--- src/rtl/fp_operand_loader.sv ---
// Operand-entry stage for the 33-bit FP adder: debounces a push-button and
// assembles operands A then B byte by byte from an 8-bit switch bus.
module fp_operand_loader #(
    parameter int SYNC_STAGES     = 2,
    parameter int DEBOUNCE_CYCLES = 16
) (
    input  logic        clk,
    input  logic        rst_n,
    input  logic [7:0]  data_in,
    input  logic        load_btn,
    input  logic        clear,
    output logic [32:0] a,
    output logic [32:0] b,
    output logic        operands_valid,
    output logic        done_pulse,
    output logic [2:0]  byte_idx,
    output logic        loading_b
);

    localparam int             CNT_W   = (DEBOUNCE_CYCLES > 1) ? $clog2(DEBOUNCE_CYCLES) : 1;
    localparam logic [CNT_W-1:0] CNT_MAX = CNT_W'(DEBOUNCE_CYCLES - 1);

    typedef enum logic [1:0] {
        LOAD_A,
        LOAD_B,
        DONE
    } state_e;

    logic [SYNC_STAGES-1:0] sync_q;
    logic                   sync_lvl;

    logic                   deb_lvl_q, deb_lvl_d;
    logic                   deb_prev_q;
    logic [CNT_W-1:0]       cnt_q, cnt_d;
    logic                   accept;

    state_e                 state_q, state_d;
    logic [2:0]             byte_idx_q, byte_idx_d;
    logic [32:0]            a_q, a_d;
    logic [32:0]            b_q, b_d;
    logic                   valid_q, valid_d;
    logic                   done_q, done_d;
    logic                   loading_b_q, loading_b_d;

    // Byte slots 0..3 fill the low 32 bits; slot 4 supplies only the sign bit.
    function automatic logic [32:0] load_byte(input logic [32:0] cur,
                                              input logic [2:0]  idx,
                                              input logic [7:0]  d);
        logic [32:0] r;
        r = cur;
        case (idx)
            3'd0:    r[7:0]   = d;
            3'd1:    r[15:8]  = d;
            3'd2:    r[23:16] = d;
            3'd3:    r[31:24] = d;
            3'd4:    r[32]    = d[0];
            default: r        = cur;
        endcase
        return r;
    endfunction

    assign sync_lvl = sync_q[SYNC_STAGES-1];

    // A press is the rising edge of the debounced level, so holding the
    // button produces a single accept and release produces none.
    assign accept = deb_lvl_q & ~deb_prev_q;

    always_comb begin
        // NOTE: every combinational output gets a default first so no path
        // through the if/case tree leaves it unassigned (which would infer a latch).
        deb_lvl_d = deb_lvl_q;
        cnt_d     = '0;
        if (sync_lvl != deb_lvl_q) begin
            if (cnt_q == CNT_MAX) begin
                deb_lvl_d = sync_lvl;
            end else begin
                cnt_d = cnt_q + 1'b1;
            end
        end
    end

    always_comb begin
        state_d    = state_q;
        byte_idx_d = byte_idx_q;
        a_d        = a_q;
        b_d        = b_q;
        valid_d    = valid_q;
        done_d     = 1'b0;

        if (clear) begin
            state_d    = LOAD_A;
            byte_idx_d = 3'd0;
            a_d        = '0;
            b_d        = '0;
            valid_d    = 1'b0;
        end else if (accept) begin
            case (state_q)
                LOAD_A: begin
                    a_d = load_byte(a_q, byte_idx_q, data_in);
                    if (byte_idx_q == 3'd4) begin
                        byte_idx_d = 3'd0;
                        state_d    = LOAD_B;
                    end else begin
                        byte_idx_d = byte_idx_q + 3'd1;
                    end
                end
                LOAD_B: begin
                    b_d = load_byte(b_q, byte_idx_q, data_in);
                    if (byte_idx_q == 3'd4) begin
                        byte_idx_d = 3'd0;
                        state_d    = DONE;
                        done_d     = 1'b1;
                        valid_d    = 1'b1;
                    end else begin
                        byte_idx_d = byte_idx_q + 3'd1;
                    end
                end
                default: begin
                    state_d = state_q;
                end
            endcase
        end

        loading_b_d = (state_d != LOAD_A);
    end

    always_ff @(posedge clk or negedge rst_n) begin
        if (!rst_n) begin
            sync_q      <= '0;
            deb_lvl_q   <= 1'b0;
            deb_prev_q  <= 1'b0;
            cnt_q       <= '0;
            state_q     <= LOAD_A;
            byte_idx_q  <= 3'd0;
            a_q         <= '0;
            b_q         <= '0;
            valid_q     <= 1'b0;
            done_q      <= 1'b0;
            loading_b_q <= 1'b0;
        end else begin
            // NOTE: non-blocking assignments here so every register samples
            // the pre-edge values, making the shift chain and FSM order-independent.
            sync_q      <= {sync_q[SYNC_STAGES-2:0], load_btn};
            deb_lvl_q   <= deb_lvl_d;
            deb_prev_q  <= deb_lvl_q;
            cnt_q       <= cnt_d;
            state_q     <= state_d;
            byte_idx_q  <= byte_idx_d;
            a_q         <= a_d;
            b_q         <= b_d;
            valid_q     <= valid_d;
            done_q      <= done_d;
            loading_b_q <= loading_b_d;
        end
    end

    assign a              = a_q;
    assign b              = b_q;
    assign operands_valid = valid_q;
    assign done_pulse     = done_q;
    assign byte_idx       = byte_idx_q;
    assign loading_b      = loading_b_q;

endmodule

--- config.mk ---
export PLATFORM = ihp-sg13g2
export DESIGN_NAME = fp_operand_loader
export DESIGN_NICKNAME = d
export VERILOG_FILES = /design/src/rtl/fp_operand_loader.sv
export SDC_FILE = /design/constraint.sdc
export NUM_CORES = 1
export LEC_CHECK = 0
export BUFFER_PORTS_ARGS = -buffer_cell sg13g2_buf_2
export CAP_MARGIN = 5
export CORE_MARGIN = 20
export CORE_UTILIZATION = 29
export CTS_CLUSTER_SIZE = 6
export DETAILED_ROUTE_END_ITERATION = 6
export GPL_TIMING_DRIVEN = 0
export SYNTH_ARGS = -nofsm -noshare
export SYNTH_HDL_FRONTEND = slang
export SYNTH_SLANG_ARGS = --single-unit
--- constraint.sdc ---
create_clock -name clk -period 1 [get_ports clk]
set_clock_uncertainty 0.1 [all_clocks]
set_input_delay 0.2 -clock clk [delete_from_list [all_inputs] [get_ports clk]]
set_output_delay 0.2 -clock clk [all_outputs]
set_load 0.02 [all_outputs]
== After elaboration in Yosys (flattened, before gate mapping) ==
Index checks and enable logic that the tools add are counted.

* Multiply operators: 0
* $add $sub $neg: 2
* Muxes and demuxes: 30
* Div/mod/pow operators: 0
* Order comparisons: 0
* Eq/ne operators: 7
* Bitwise gates (word level): 2
* Reductions and logical operators: 25
* Shift operators: 0

{| class="wikitable"
|+ Operators by type and width
! cell !! count
|-
| 33-bit two-way mux || 6
|-
| 8-bit two-way mux || 4
|-
| 3-bit AND reduction || 10
|-
| 2-bit nonzero test || 10
|-
| 3-bit two-way mux || 4
|-
| 1-bit two-way mux || 9
|-
| 2-bit two-way mux || 4
|-
| 4-bit two-way mux || 2
|-
| 3-bit by 2-bit == test with 1-bit output, second input constant || 2
|-
| 4-bit by 1-bit adder with 4-bit output, second input constant || 1
|-
| 4-bit == test, second input constant || 1
|-
| 2-bit case mux with 2 select lines || 1
|-
| 2-bit AND reduction || 2
|-
| 3-bit by 1-bit adder with 3-bit output, second input constant || 1
|-
| 3-bit by 1-bit == test with 1-bit output, second input constant || 1
|-
| 3-bit == test, second input constant || 1
|-
| 3-bit logical NOT || 1
|-
| 2-bit by 1-bit == test with 1-bit output, second input constant || 1
|-
| 2-bit logical NOT || 1
|-
| 2-bit OR reduction || 1
|-
| 1-bit AND || 1
|-
| 1-bit != test || 1
|-
| 1-bit inverter || 1
|}

* Output and inout port bits: 72
* Memories kept: 0
* Bits in registers: 82
* Logic and storage cells: 85
* Bits in read-only memories: 0
* Memory bits (writable): 0
* Input bits: 12
* Bits in latches: 0

== Longest topological paths before layout ==
Gate-level depths: netlist of run 1.

* Depth in word-level cells: 6
* Depth in mapped cells: 5
* Mapped depth without buffers: 3

== Worst setup path after synthesis of run 1 ==
OpenSTA, ideal clock, no wires.

* Kind: flip-flop to flip-flop
* Start: register byte_idx_q[1], in the netlist byte_idx[1]
* End: register a_q[17], in the netlist a[17]
* Setup time: 122 ps
* Arrival: 917 ps
* Period minus slack after synthesis: 1139 ps
* Data required time: 778 ps
* Path slack: -139 ps
* Stages on the path, launching flop included: 6
* Buffers on the path: 2
* Path through: dfrbpq_1 -> buf_16 -> nor2b_2 -> and4_1 -> buf_8 -> mux2_1

* Cells in the longest elaborated chain, start to end: 3

{| class="wikitable"
|+ Ends and longest elaborated chain
! what !! RTL line !! source
|-
| start: declaration || 38 || <nowiki>logic [2:0] byte_idx_q, byte_idx_d;</nowiki>
|-
| start signal: assignment || 148 || <nowiki>byte_idx_q <= byte_idx_d;</nowiki>
|-
| 3-bit by 2-bit == test with 1-bit output || 51 || <nowiki>case (idx)</nowiki>
|-
| 2-bit nonzero test (no line) || - ||
|-
| 3-bit AND reduction (no line) || - ||
|-
| end signal: assignment || 135 || <nowiki>a_q <= '0;</nowiki>
|-
| end signal: assignment || 149 || <nowiki>a_q <= a_d;</nowiki>
|-
| end: declaration || 39 || <nowiki>logic [32:0] a_q, a_d;</nowiki>
|}

No other way between the ends.
A chain may end at the register's enable or synchronous reset.

== Worst setup path in the final report of run 1 ==
* Start: register byte_idx_q[1], in the netlist byte_idx[1]
* End: register b_q[26], in the netlist b[26]

* Cells in the longest elaborated chain, start to end: 3

{| class="wikitable"
|+ Ends and longest elaborated chain
! what !! RTL line !! source
|-
| 3-bit by 2-bit == test with 1-bit output || 51 ||
|-
| 2-bit nonzero test (no line) || - ||
|-
| 3-bit AND reduction (no line) || - ||
|-
| end signal: assignment || 136 || <nowiki>b_q <= '0;</nowiki>
|-
| end signal: assignment || 150 || <nowiki>b_q <= b_d;</nowiki>
|-
| end: declaration || 40 || <nowiki>logic [32:0] b_q, b_d;</nowiki>
|}

No other way between the ends.

==> impl_metrics.csv, run 1 <==
group,metric,value,unit
status,outcome,"complete, but fails checks",
status,violations,"max-fanout violations, negative setup slack",
power_and_ir_drop,ir_worst_vdd,0.0138,V
critical_path,reg2reg_from,"byte_idx[1]$_DFFE_PN0P_",
logic_synthesis,yosys.area_share.simple,16.4,%
global_routing,grt_pass1_wl,22.4,mm
timing,timing.hold.ws,0.0938,ns
critical_path,end_kind,"flip-flop",
clock_network,clkTransAtPathRegs,0.03,ns
clock_network,clock-sinks,82,
clock_network,clk_path_buf_depth,2,
clock_network,clockRootBuffer,"buf_8",
global_routing,first_global_vias,2846,
cells_and_area,layout_common_cells,"86 x buf_2, 76 x dfrbpq_1, 73 x nor2b_1",
global_routing,grt.overflow.total,0,
global_routing,grt_usage,5.68,%
clock_network,cts_max_level,4,
logic_synthesis,synth_mux_area_share,18.4,%
min_path,hold_depth,0,
flow_run,cap_viol_max_count,0,
place,dp_worst_setup_slack,-0.468,ns
routing,first_iter_violations,99,
logic_synthesis,syn_area,6790,µm²
power_and_ir_drop,power_density,926,nW/µm²
place,place_congestion,0.498,
timing,setup_viol,66,
cells_and_area,layout-drive-gt1-share,30.5,%
floorplanning,die_w,193,µm
critical_path,crit_fanout,8,
routing,drtPass1Iterations,4,
clock_network,clk_latency,0.29,ns
clock_network,cts_buffers,17,
critical_path,r2r_setup_slack,-0.09,ns
timing,fin_crit_sh,109,%
cells_and_area,diodes,0,
place,place_hpwl,11.1,mm
routing,antenna_left,0,
floorplanning,die_h,193,µm
timing,final.setup.tns,-3.60,ns
timing,hold_viol_final,0,
floorplanning,start_util,30.2,%
floorplanning,fp.coreArea,22500,µm²
logic_synthesis,yosysSeqAreaShare,59.1,%
critical_path,worst_setup_path_start_kind,"flip-flop",
timing,drv_fanout,1,
logic_synthesis,ys_types,26,
routing,wl_per_cell,33.5,µm
min_path,hold_class,"reg -> reg",
timing,min_period,1.09,ns
global_routing,grt_max_degree,17,
floorplanning,num_rows,39,
logic_synthesis,netlist_instances,304,
cells_and_area,area.growth.synth_to_final,30.0,%
timing,setup_slack,-0.0903,ns
timing,rsz0062_at_grt,"true",
cells_and_area,layout_commonest_cell,"buf_2",
floorplanning,die-area,37300,µm²
cells_and_area,nets,459,
logic_synthesis,synth_comb_area_leader,"multiplexers",
floorplanning,n_tap_cell,0,
logic_synthesis,synth_xor_area_share,0.854,%
routing,remaining_drc_errors,0,
logic_synthesis,avgSynthCellArea,22.4,µm²
critical_path,critical_path_class,"reg -> reg",
timing,relSlewSlack,77.4,%
clock_network,cts_tree,"done",
critical_path,r2r_end,"b[26]$_DFFE_PN0P_",
critical_path,reg2reg_depth,6,
global_routing,antenna_found_initial,0,
logic_synthesis,synth_seq_cells,82,
timing,maxSlewViolCount,0,
cells_and_area,final_core_util,39.2,%
routing,viasPerCell,5.79,
logic_synthesis,synth_nets,316,
timing,fmax,0.917,GHz
logic_synthesis,synth_compound_area_share,0.935,%
power_and_ir_drop,leakagePower,916,nW
place,portBuffers,82,
floorplanning,ios,84,
critical_path,critical_path_arrival,1.16,ns
timing,worstMarginPinSlew,0.566,ns
power_and_ir_drop,total_power,0.00818,W
min_path,hold_end,"sync_q[1]$_DFF_PN0_",
logic_synthesis,yosysWarnings,1,
routing,wirelength,15.4,mm
min_path,hp-start,"sync_q[0]$_DFF_PN0_",
critical_path,crit_required,1.07,ns
routing,vias,2657,
## state kept, by name, indices dropped and copies added (netlist names)
signal	count
cnt_q	4
a	33
operands_valid	1
state_q	2
done_pulse	1
loading_b	1
b	33
sync_q	2
deb_lvl_q	1
deb_prev_q	1
byte_idx	3
## synthesized netlist by cell type, drive strengths merged
cell     n  area share (%)
nor3     2            0.37
mux2    69              18
buf     21             4.0
and2     1            0.13
nand4    9             1.4
nor2b   84              12
nand2    1            0.11
o21ai    3            0.40
nor4     1            0.16
inv      3            0.24
or2      1            0.13
and4     1            0.21
nand3    5            0.67
nor2    11             1.2
a21oi    4            0.53
nand2b   2            0.27
xnor2    2            0.43
dfrbpq  82              59
xor2     2            0.43
## cells by family (layout without fill, tap and decap cells)
kind of cell | after synthesis | count (layout)
AND/OR/NAND/NOR | 118 | 118
flip-flops | 82 | 82
multiplexers | 69 | 69
buffers and inverters | 24 | 179
AO/OA/AOI/OAI | 7 | 7
XOR/XNOR | 4 | 4
## critical path, stage by stage (launching register included)
cell and delay, ns:
dfrbpq_2 0.20, buf_16 0.08, nor2b_2 0.12, buf_1 0.09
nand4_1 0.10, buf_4 0.14, mux2_1 0.14
## where the power goes
part / internal, W / switching (W) / total [W]
clock network: 0.00243 / 0.00110 / 0.00353
logic: 0.0000530 / 0.000135 / 0.000188
registers: 0.00445 / 0.00000742 / 0.00446
total: 0.00694 / 0.00124 / 0.00818
## through the flow
step                area [µm²]  std cells
CTS                       8710        450
global route              8830        459
detailed placement        7730        412
global placement          7540        386
finish                    8830        459
floorplan                 6800        304
## area by class of cell
type                    instances  area, µm²
fillers                      1397      13700
flip-flops and latches         82       4030
multi-input cells             198       2520
repair buffers                125       1160
clock buffers                  17        749
plain buffers                  20        278
clock inverters                14       76.2
inverters                       3       16.3
## per-layer routing
layer	track usage [%]	routed length, µm	vias to the layer above	part of all wire, %
Metal5	0	0	-	0
Metal2	14.2	8440	1246	55
Metal1	-	-	1388	-
Metal3	9.07	6860	23	45
Metal4	0	99	0	0.64
## how the worst max path moves through the flow
stage                            start                 to  cells past startpoint
2_1_floorplan  byte_idx[1]$_DFFE_PN0P_  a[17]$_DFFE_PN0P_                      5
5_1_grt        byte_idx[1]$_DFFE_PN0P_  b[26]$_DFFE_PN0P_                      6
3_3_place_gp                     rst_n  b[12]$_DFFE_PN0P_                      1
3_5_place_dp                     clear  b[17]$_DFFE_PN0P_                      5
6_report       byte_idx[1]$_DFFE_PN0P_  b[26]$_DFFE_PN0P_                      6
4_1_cts        byte_idx[1]$_DFFE_PN0P_  a[16]$_DFFE_PN0P_                      6
## timing repair
action / CTS / global route
hold buffers: 1 / 0
endpoints found under the hold margin: 1 / 0
setup endpoints to repair: 72 / 89
setup buffers: 7 / 10
resized for setup: 17 / 15
pin swaps: 7 / 7
Power figures use the tool's default switching activity.
==> run 2: changes to the inputs <==
--- a/config.mk
+++ b/config.mk
@@ -12,6 +12,7 @@
 export CTS_CLUSTER_SIZE = 6
 export DETAILED_ROUTE_END_ITERATION = 6
 export GPL_TIMING_DRIVEN = 0
+export REMOVE_ABC_BUFFERS = 1
 export SYNTH_ARGS = -nofsm -noshare
 export SYNTH_HDL_FRONTEND = slang
 export SYNTH_SLANG_ARGS = --single-unit
==> impl_metrics.csv, run 2 (synthesis gave the netlist of run 1 again) <==
group,metric,value,unit
status,outcome,"complete, but fails checks",
status,violations,"max-fanout violations, negative setup slack",
power_and_ir_drop,ir_worst_vdd,0.0122,V
flow_run,cap_viol_max_count,0,
cells_and_area,stdcell_count,458,
cells_and_area,fill_cells,1376,
place,placed_cells,399,
floorplanning,start_util,30.2,%
global_routing,grt_usage,5.49,%
timing,rsz0062_at_grt,"true",
power_and_ir_drop,leakagePower,915,nW
timing,setup_slack,-0.0591,ns
critical_path,crit_required,1.07,ns
clock_network,clk_path_buf_depth,2,
routing,remaining_drc_errors,0,
critical_path,end_kind,"flip-flop",
global_routing,grt.overflow.total,0,
critical_path,path_cells,"nor2b_2, and4_2, buf_8, mux2_1",
floorplanning,num_rows,39,
place,place_congestion,0.491,
critical_path,worst_setup_path_start_kind,"flip-flop",
clock_network,cts_tree,"done",
min_path,hp-start,"sync_q[0]$_DFF_PN0_",
critical_path,r2r_end,"a[16]$_DFFE_PN0P_",
clock_network,clock-sinks,82,
timing,timing.hold.ws,0.0944,ns
floorplanning,n_tap_cell,0,
clock_network,clockRootBuffer,"buf_8",
critical_path,reg2reg_depth,4,
cells_and_area,diodes,0,
critical_path,crit_fanout,8,
routing,drtPass1Iterations,4,
timing,min_period,1.06,ns
cells_and_area,layout_commonest_cell,"buf_2",
clock_network,clkTransAtPathRegs,0.03,ns
timing,setup_viol,57,
clock_network,clk_latency,0.30,ns
min_path,hold_class,"reg -> reg",
floorplanning,ios,84,
power_and_ir_drop,power_density,919,nW/µm²
timing,drv_fanout,1,
floorplanning,die_h,193,µm
global_routing,grt_max_degree,17,
cells_and_area,seq_area,4030,µm²
critical_path,critPathBufInv,1,
timing,relSlewSlack,90.1,%
global_routing,first_global_vias,2895,
power_and_ir_drop,total_power,0.00820,W
critical_path,max_stage_delay,0.22,ns
routing,wl_per_cell,32.4,µm
critical_path,reg2reg_from,"byte_idx[1]$_DFFE_PN0P_",
global_routing,antenna_found_initial,0,
routing,vias,2673,
critical_path,critical_path_arrival,1.13,ns
place,portBuffers,83,
cells_and_area,layout_common_cells,"91 x buf_2, 76 x dfrbpq_1, 72 x nor2b_1",
timing,fmax,0.944,GHz
critical_path,path_delay_family,"simple AND/OR/NAND/NOR gates",
timing,fin_crit_sh,106,%
routing,antenna_left,0,
routing,viasPerCell,5.84,
cells_and_area,multi_input_area,2520,µm²
floorplanning,die_w,193,µm
clock_network,cts_max_level,4,
critical_path,critical_path_class,"reg -> reg",
routing,wirelength,14.9,mm
critical_path,critPathSlowestCell,"and4_2",
cells_and_area,nets,458,
cells_and_area,layout-drive-gt1-share,33.8,%
cells_and_area,area.growth.synth_to_final,31.3,%
global_routing,grt_pass1_wl,21.8,mm
timing,hold_viol_final,0,
critical_path,r2r_setup_slack,-0.06,ns
floorplanning,fp.coreArea,22500,µm²
timing,final.setup.tns,-1.58,ns
floorplanning,die-area,37300,µm²
routing,first_iter_violations,152,
min_path,hold_end,"sync_q[1]$_DFF_PN0_",
timing,worstMarginPinSlew,0.249,ns
cells_and_area,final_core_util,39.7,%
place,place_hpwl,10.7,mm
min_path,hold_depth,0,
clock_network,cts_buffers,17,
timing,maxSlewViolCount,0,
==> run 2: how the worst max path moves through the flow <==
stage	from	end	slack, ns	depth (start not counted)
after CTS	byte_idx[1]$_DFFE_PN0P_	a[23]$_DFFE_PN0P_	-0.06	4
after global placement	deb_lvl_q$_DFFE_PN0P_	a[8]$_DFFE_PN0P_	-0.77	3
after global routing	deb_lvl_q$_DFFE_PN0P_	b[12]$_DFFE_PN0P_	-0.1	5
after floorplan	byte_idx[1]$_DFFE_PN0P_	a[24]$_DFFE_PN0P_	-0.33	3
final	byte_idx[1]$_DFFE_PN0P_	a[16]$_DFFE_PN0P_	-0.06	4
after detailed placement	deb_lvl_q$_DFFE_PN0P_	b[12]$_DFFE_PN0P_	-0.84	4
==> run 2: where the power goes <==
part | switching (W) | internal, W | total (W)
combinational | 0.000126 | 0.0000705 | 0.000197
sequential | 0.00000775 | 0.00445 | 0.00446
clock | 0.00111 | 0.00243 | 0.00355
total | 0.00125 | 0.00696 | 0.00820
==> run 2: worst reg2reg max path: cells and delay by family (launching register included) <==
kind / cells / stage delay, ns
buffers and inverters: 1 / 0.10
multiplexers: 1 / 0.16
flip-flops: 1 / 0.21
AND/OR/NAND/NOR: 2 / 0.37
==> run 2: final cells by class <==
| cell class | count | share of cell area [%] |
|---|---|---|
| timing repair buffer | 144 | 17.2 |
| clock inverter | 14 | 0.854 |
| multi-input combinational | 198 | 28.2 |
| inverter | 3 | 0.203 |
| sequential | 82 | 45.1 |
| clock buffer | 17 | 8.40 |
==> run 2: timing repair <==
item,4_1_cts,5_1_grt
gates cloned,0,0
setup endpoints to repair,96,77
hold buffers,1,0
pin swaps,12,4
resized for setup,38,11
hold endpoints to repair,1,0
setup buffers,22,5
==> run 2: stage by stage <==
| stage | setup WS [ns] | area, µm² |
|---|---|---|
| finish | -0.0591 | 8930 |
| CTS | -0.0553 | 8810 |
| global placement | -0.766 | 7280 |
| floorplan | -0.326 | 6520 |
| detailed placement | -0.839 | 7520 |
| global route | -0.0999 | 8930 |
==> run 2: routing by layer <==
metal   track usage (%)  wire, µm  vias up
Metal4           0.0482       193        0
Metal3             8.86      6490       56
Metal5                0         0        -
Metal2             13.6      8180     1231
Metal1                -         -     1386
==> run 3: changes to the inputs <==
--- a/config.mk
+++ b/config.mk
@@ -8,10 +8,11 @@
 export BUFFER_PORTS_ARGS = -buffer_cell sg13g2_buf_2
 export CAP_MARGIN = 5
 export CORE_MARGIN = 20
-export CORE_UTILIZATION = 29
+export CORE_UTILIZATION = 49
 export CTS_CLUSTER_SIZE = 6
 export DETAILED_ROUTE_END_ITERATION = 6
 export GPL_TIMING_DRIVEN = 0
+export PLACE_DENSITY = 0.77
 export REMOVE_ABC_BUFFERS = 1
 export SYNTH_ARGS = -nofsm -noshare
 export SYNTH_HDL_FRONTEND = slang
==> impl_metrics.csv, run 3 (synthesis gave the netlist of run 1 again) <==
group,metric,value,unit
critical_path,critical_path_arrival,1.27,ns
power_and_ir_drop,netSwitchingPower,0.00102,W
cells_and_area,layout_commonest_cell,"buf_2",
global_routing,grt_usage,7.86,%
cells_and_area,nets,466,
routing,wl_per_cell,30.7,µm
global_routing,antenna_found_initial,0,
timing,maxSlewViolCount,0,
timing,relSlewSlack,88.6,%
floorplanning,num_rows,30,
power_and_ir_drop,power_density,787,nW/µm²
global_routing,grt.overflow.total,0,
global_routing,grt_max_degree,17,
clock_network,cts_tree,"done",
cells_and_area,area.growth.synth_to_final,26.5,%
timing,setup_slack,-0.152,ns
floorplanning,die_w,158,µm
status,violations,"max-fanout violations, negative setup slack",
timing,hold_viol_final,0,
timing,worstMarginPinSlew,0.287,ns
timing,drv_fanout,1,
clock_network,cts_max_level,4,
cells_and_area,diodes,0,
power_and_ir_drop,p_sw_share,15.1,%
clock_network,cts_buffers,17,
min_path,hold_class,"in -> reg",
global_routing,first_global_vias,2948,
status,outcome,"complete, but fails checks",
routing,drtPass1Iterations,4,
clock_network,clock-sinks,82,
floorplanning,ios,84,
timing,fin_crit_sh,115,%
clock_network,clk_latency,0.34,ns
power_and_ir_drop,p_int,0.00574,W
place,dp_worst_setup_slack,-0.896,ns
timing,timing.hold.ws,0.0504,ns
floorplanning,n_tap_cell,0,
flow_run,cap_viol_max_count,0,
cells_and_area,layout-drive-gt1-share,32.8,%
timing,setup_viol,68,
timing,rsz0062_at_grt,"true",
critical_path,crit_required,1.12,ns
clock_network,clockRootBuffer,"buf_4",
power_and_ir_drop,pwr-share-clk,31.8,%
global_routing,grt_pass1_wl,21.2,mm
critical_path,end_kind,"flip-flop",
timing,fmax,0.868,GHz
place,portBuffers,83,
floorplanning,fp.coreArea,13300,µm²
clock_network,clkTransAtPathRegs,0.04,ns
cells_and_area,final_core_util,64.4,%
floorplanning,start_util,51.0,%
routing,remaining_drc_errors,0,
critical_path,r2r_setup_slack,-0.15,ns
critical_path,critical_path_class,"reg -> reg",
clock_network,clk_path_buf_depth,2,
place,place_congestion,0.495,
power_and_ir_drop,p_comb_share,2.5,%
routing,viasPerCell,6.08,
power_and_ir_drop,ir_worst_vdd,0.0127,V
critical_path,worst_setup_path_start_kind,"flip-flop",
power_and_ir_drop,seq_power_share,65.8,%
floorplanning,die-area,24900,µm²
routing,vias,2831,
timing,min_period,1.15,ns
routing,wirelength,14.3,mm
routing,antenna_left,0,
cells_and_area,layout_common_cells,"94 x buf_2, 76 x dfrbpq_1, 73 x nor2b_1",
place,place_hpwl,9.60,mm
critical_path,crit_fanout,7,
floorplanning,die_h,158,µm
routing,first_iter_violations,113,
power_and_ir_drop,leakagePower,364,nW
[run 3: repair_timing]
item	in CTS	in global routing
hold buffers	1	0
resized for setup	31	9
hold endpoints to repair	1	0
pin swaps	10	5
setup endpoints to repair	73	77
setup buffers	31	5
[run 3: area by class of cell]
class	instances	area [µm²]
repair buffers	152	1560
inverters	3	18.1
clock buffers	17	392
clock inverters	14	76.2
fillers	625	4740
multi-input cells	198	2510
flip-flops and latches	82	4030
[run 3: layer usage]
metal,part of all wire (%),up-vias,wire length [µm],global-route usage [%]
Metal1,-,1399,-,-
Metal5,0.070,-,10,0
Metal4,2.9,2,410,0.391
Metal3,45,76,6470,12.4
Metal2,52,1354,7420,19.4
[run 3: power by group through the flow]
stage                     Combinational [W]  Clock [W]  Sequential [W]
after floorplan                   0.0000348          0         0.00450
after global placement             0.000126          0         0.00450
after detailed placement           0.000159          0         0.00450
after CTS                          0.000167    0.00218         0.00445
after global routing               0.000184    0.00229         0.00445
final                              0.000166    0.00215         0.00445
[run 3: through the flow]
stage / TNS [ns] / power [W] / instance area (µm²) / cells
5_1_grt: -9.68 / 0.00692 / 8590 / 466
3_5_place_dp: -55.79 / 0.00466 / 7520 / 400
3_3_place_gp: -89.02 / 0.00463 / 7280 / 366
2_1_floorplan: -16.08 / 0.00453 / 6520 / 283
4_1_cts: -2.45 / 0.00680 / 8520 / 463
6_report: -7.57 / 0.00677 / 8590 / 466
[run 3: worst max-delay path, stage by stage, from the launching register on]
cell and delay, ns:
dfrbpq_2 0.20, nor2b_2 0.17, buf_8 0.11, nand4_1 0.09, buf_2 0.13, buf_8 0.09, mux2_1 0.14
[run 3: final timing paths]
path,from,end,cells after the start
setup reg to reg,deb_lvl_q$_DFFE_PN0P_,b[16]$_DFFE_PN0P_,6
hold / removal,data_in[0],b[8]$_DFFE_PN0P_,3
min in group asynchronous,rst_n,b[26]$_DFFE_PN0P_,2
setup / recovery,deb_lvl_q$_DFFE_PN0P_,b[16]$_DFFE_PN0P_,6
hold reg to reg,sync_q[0]$_DFF_PN0_,sync_q[1]$_DFF_PN0_,0
max in group asynchronous,rst_n,a[17]$_DFFE_PN0P_,5
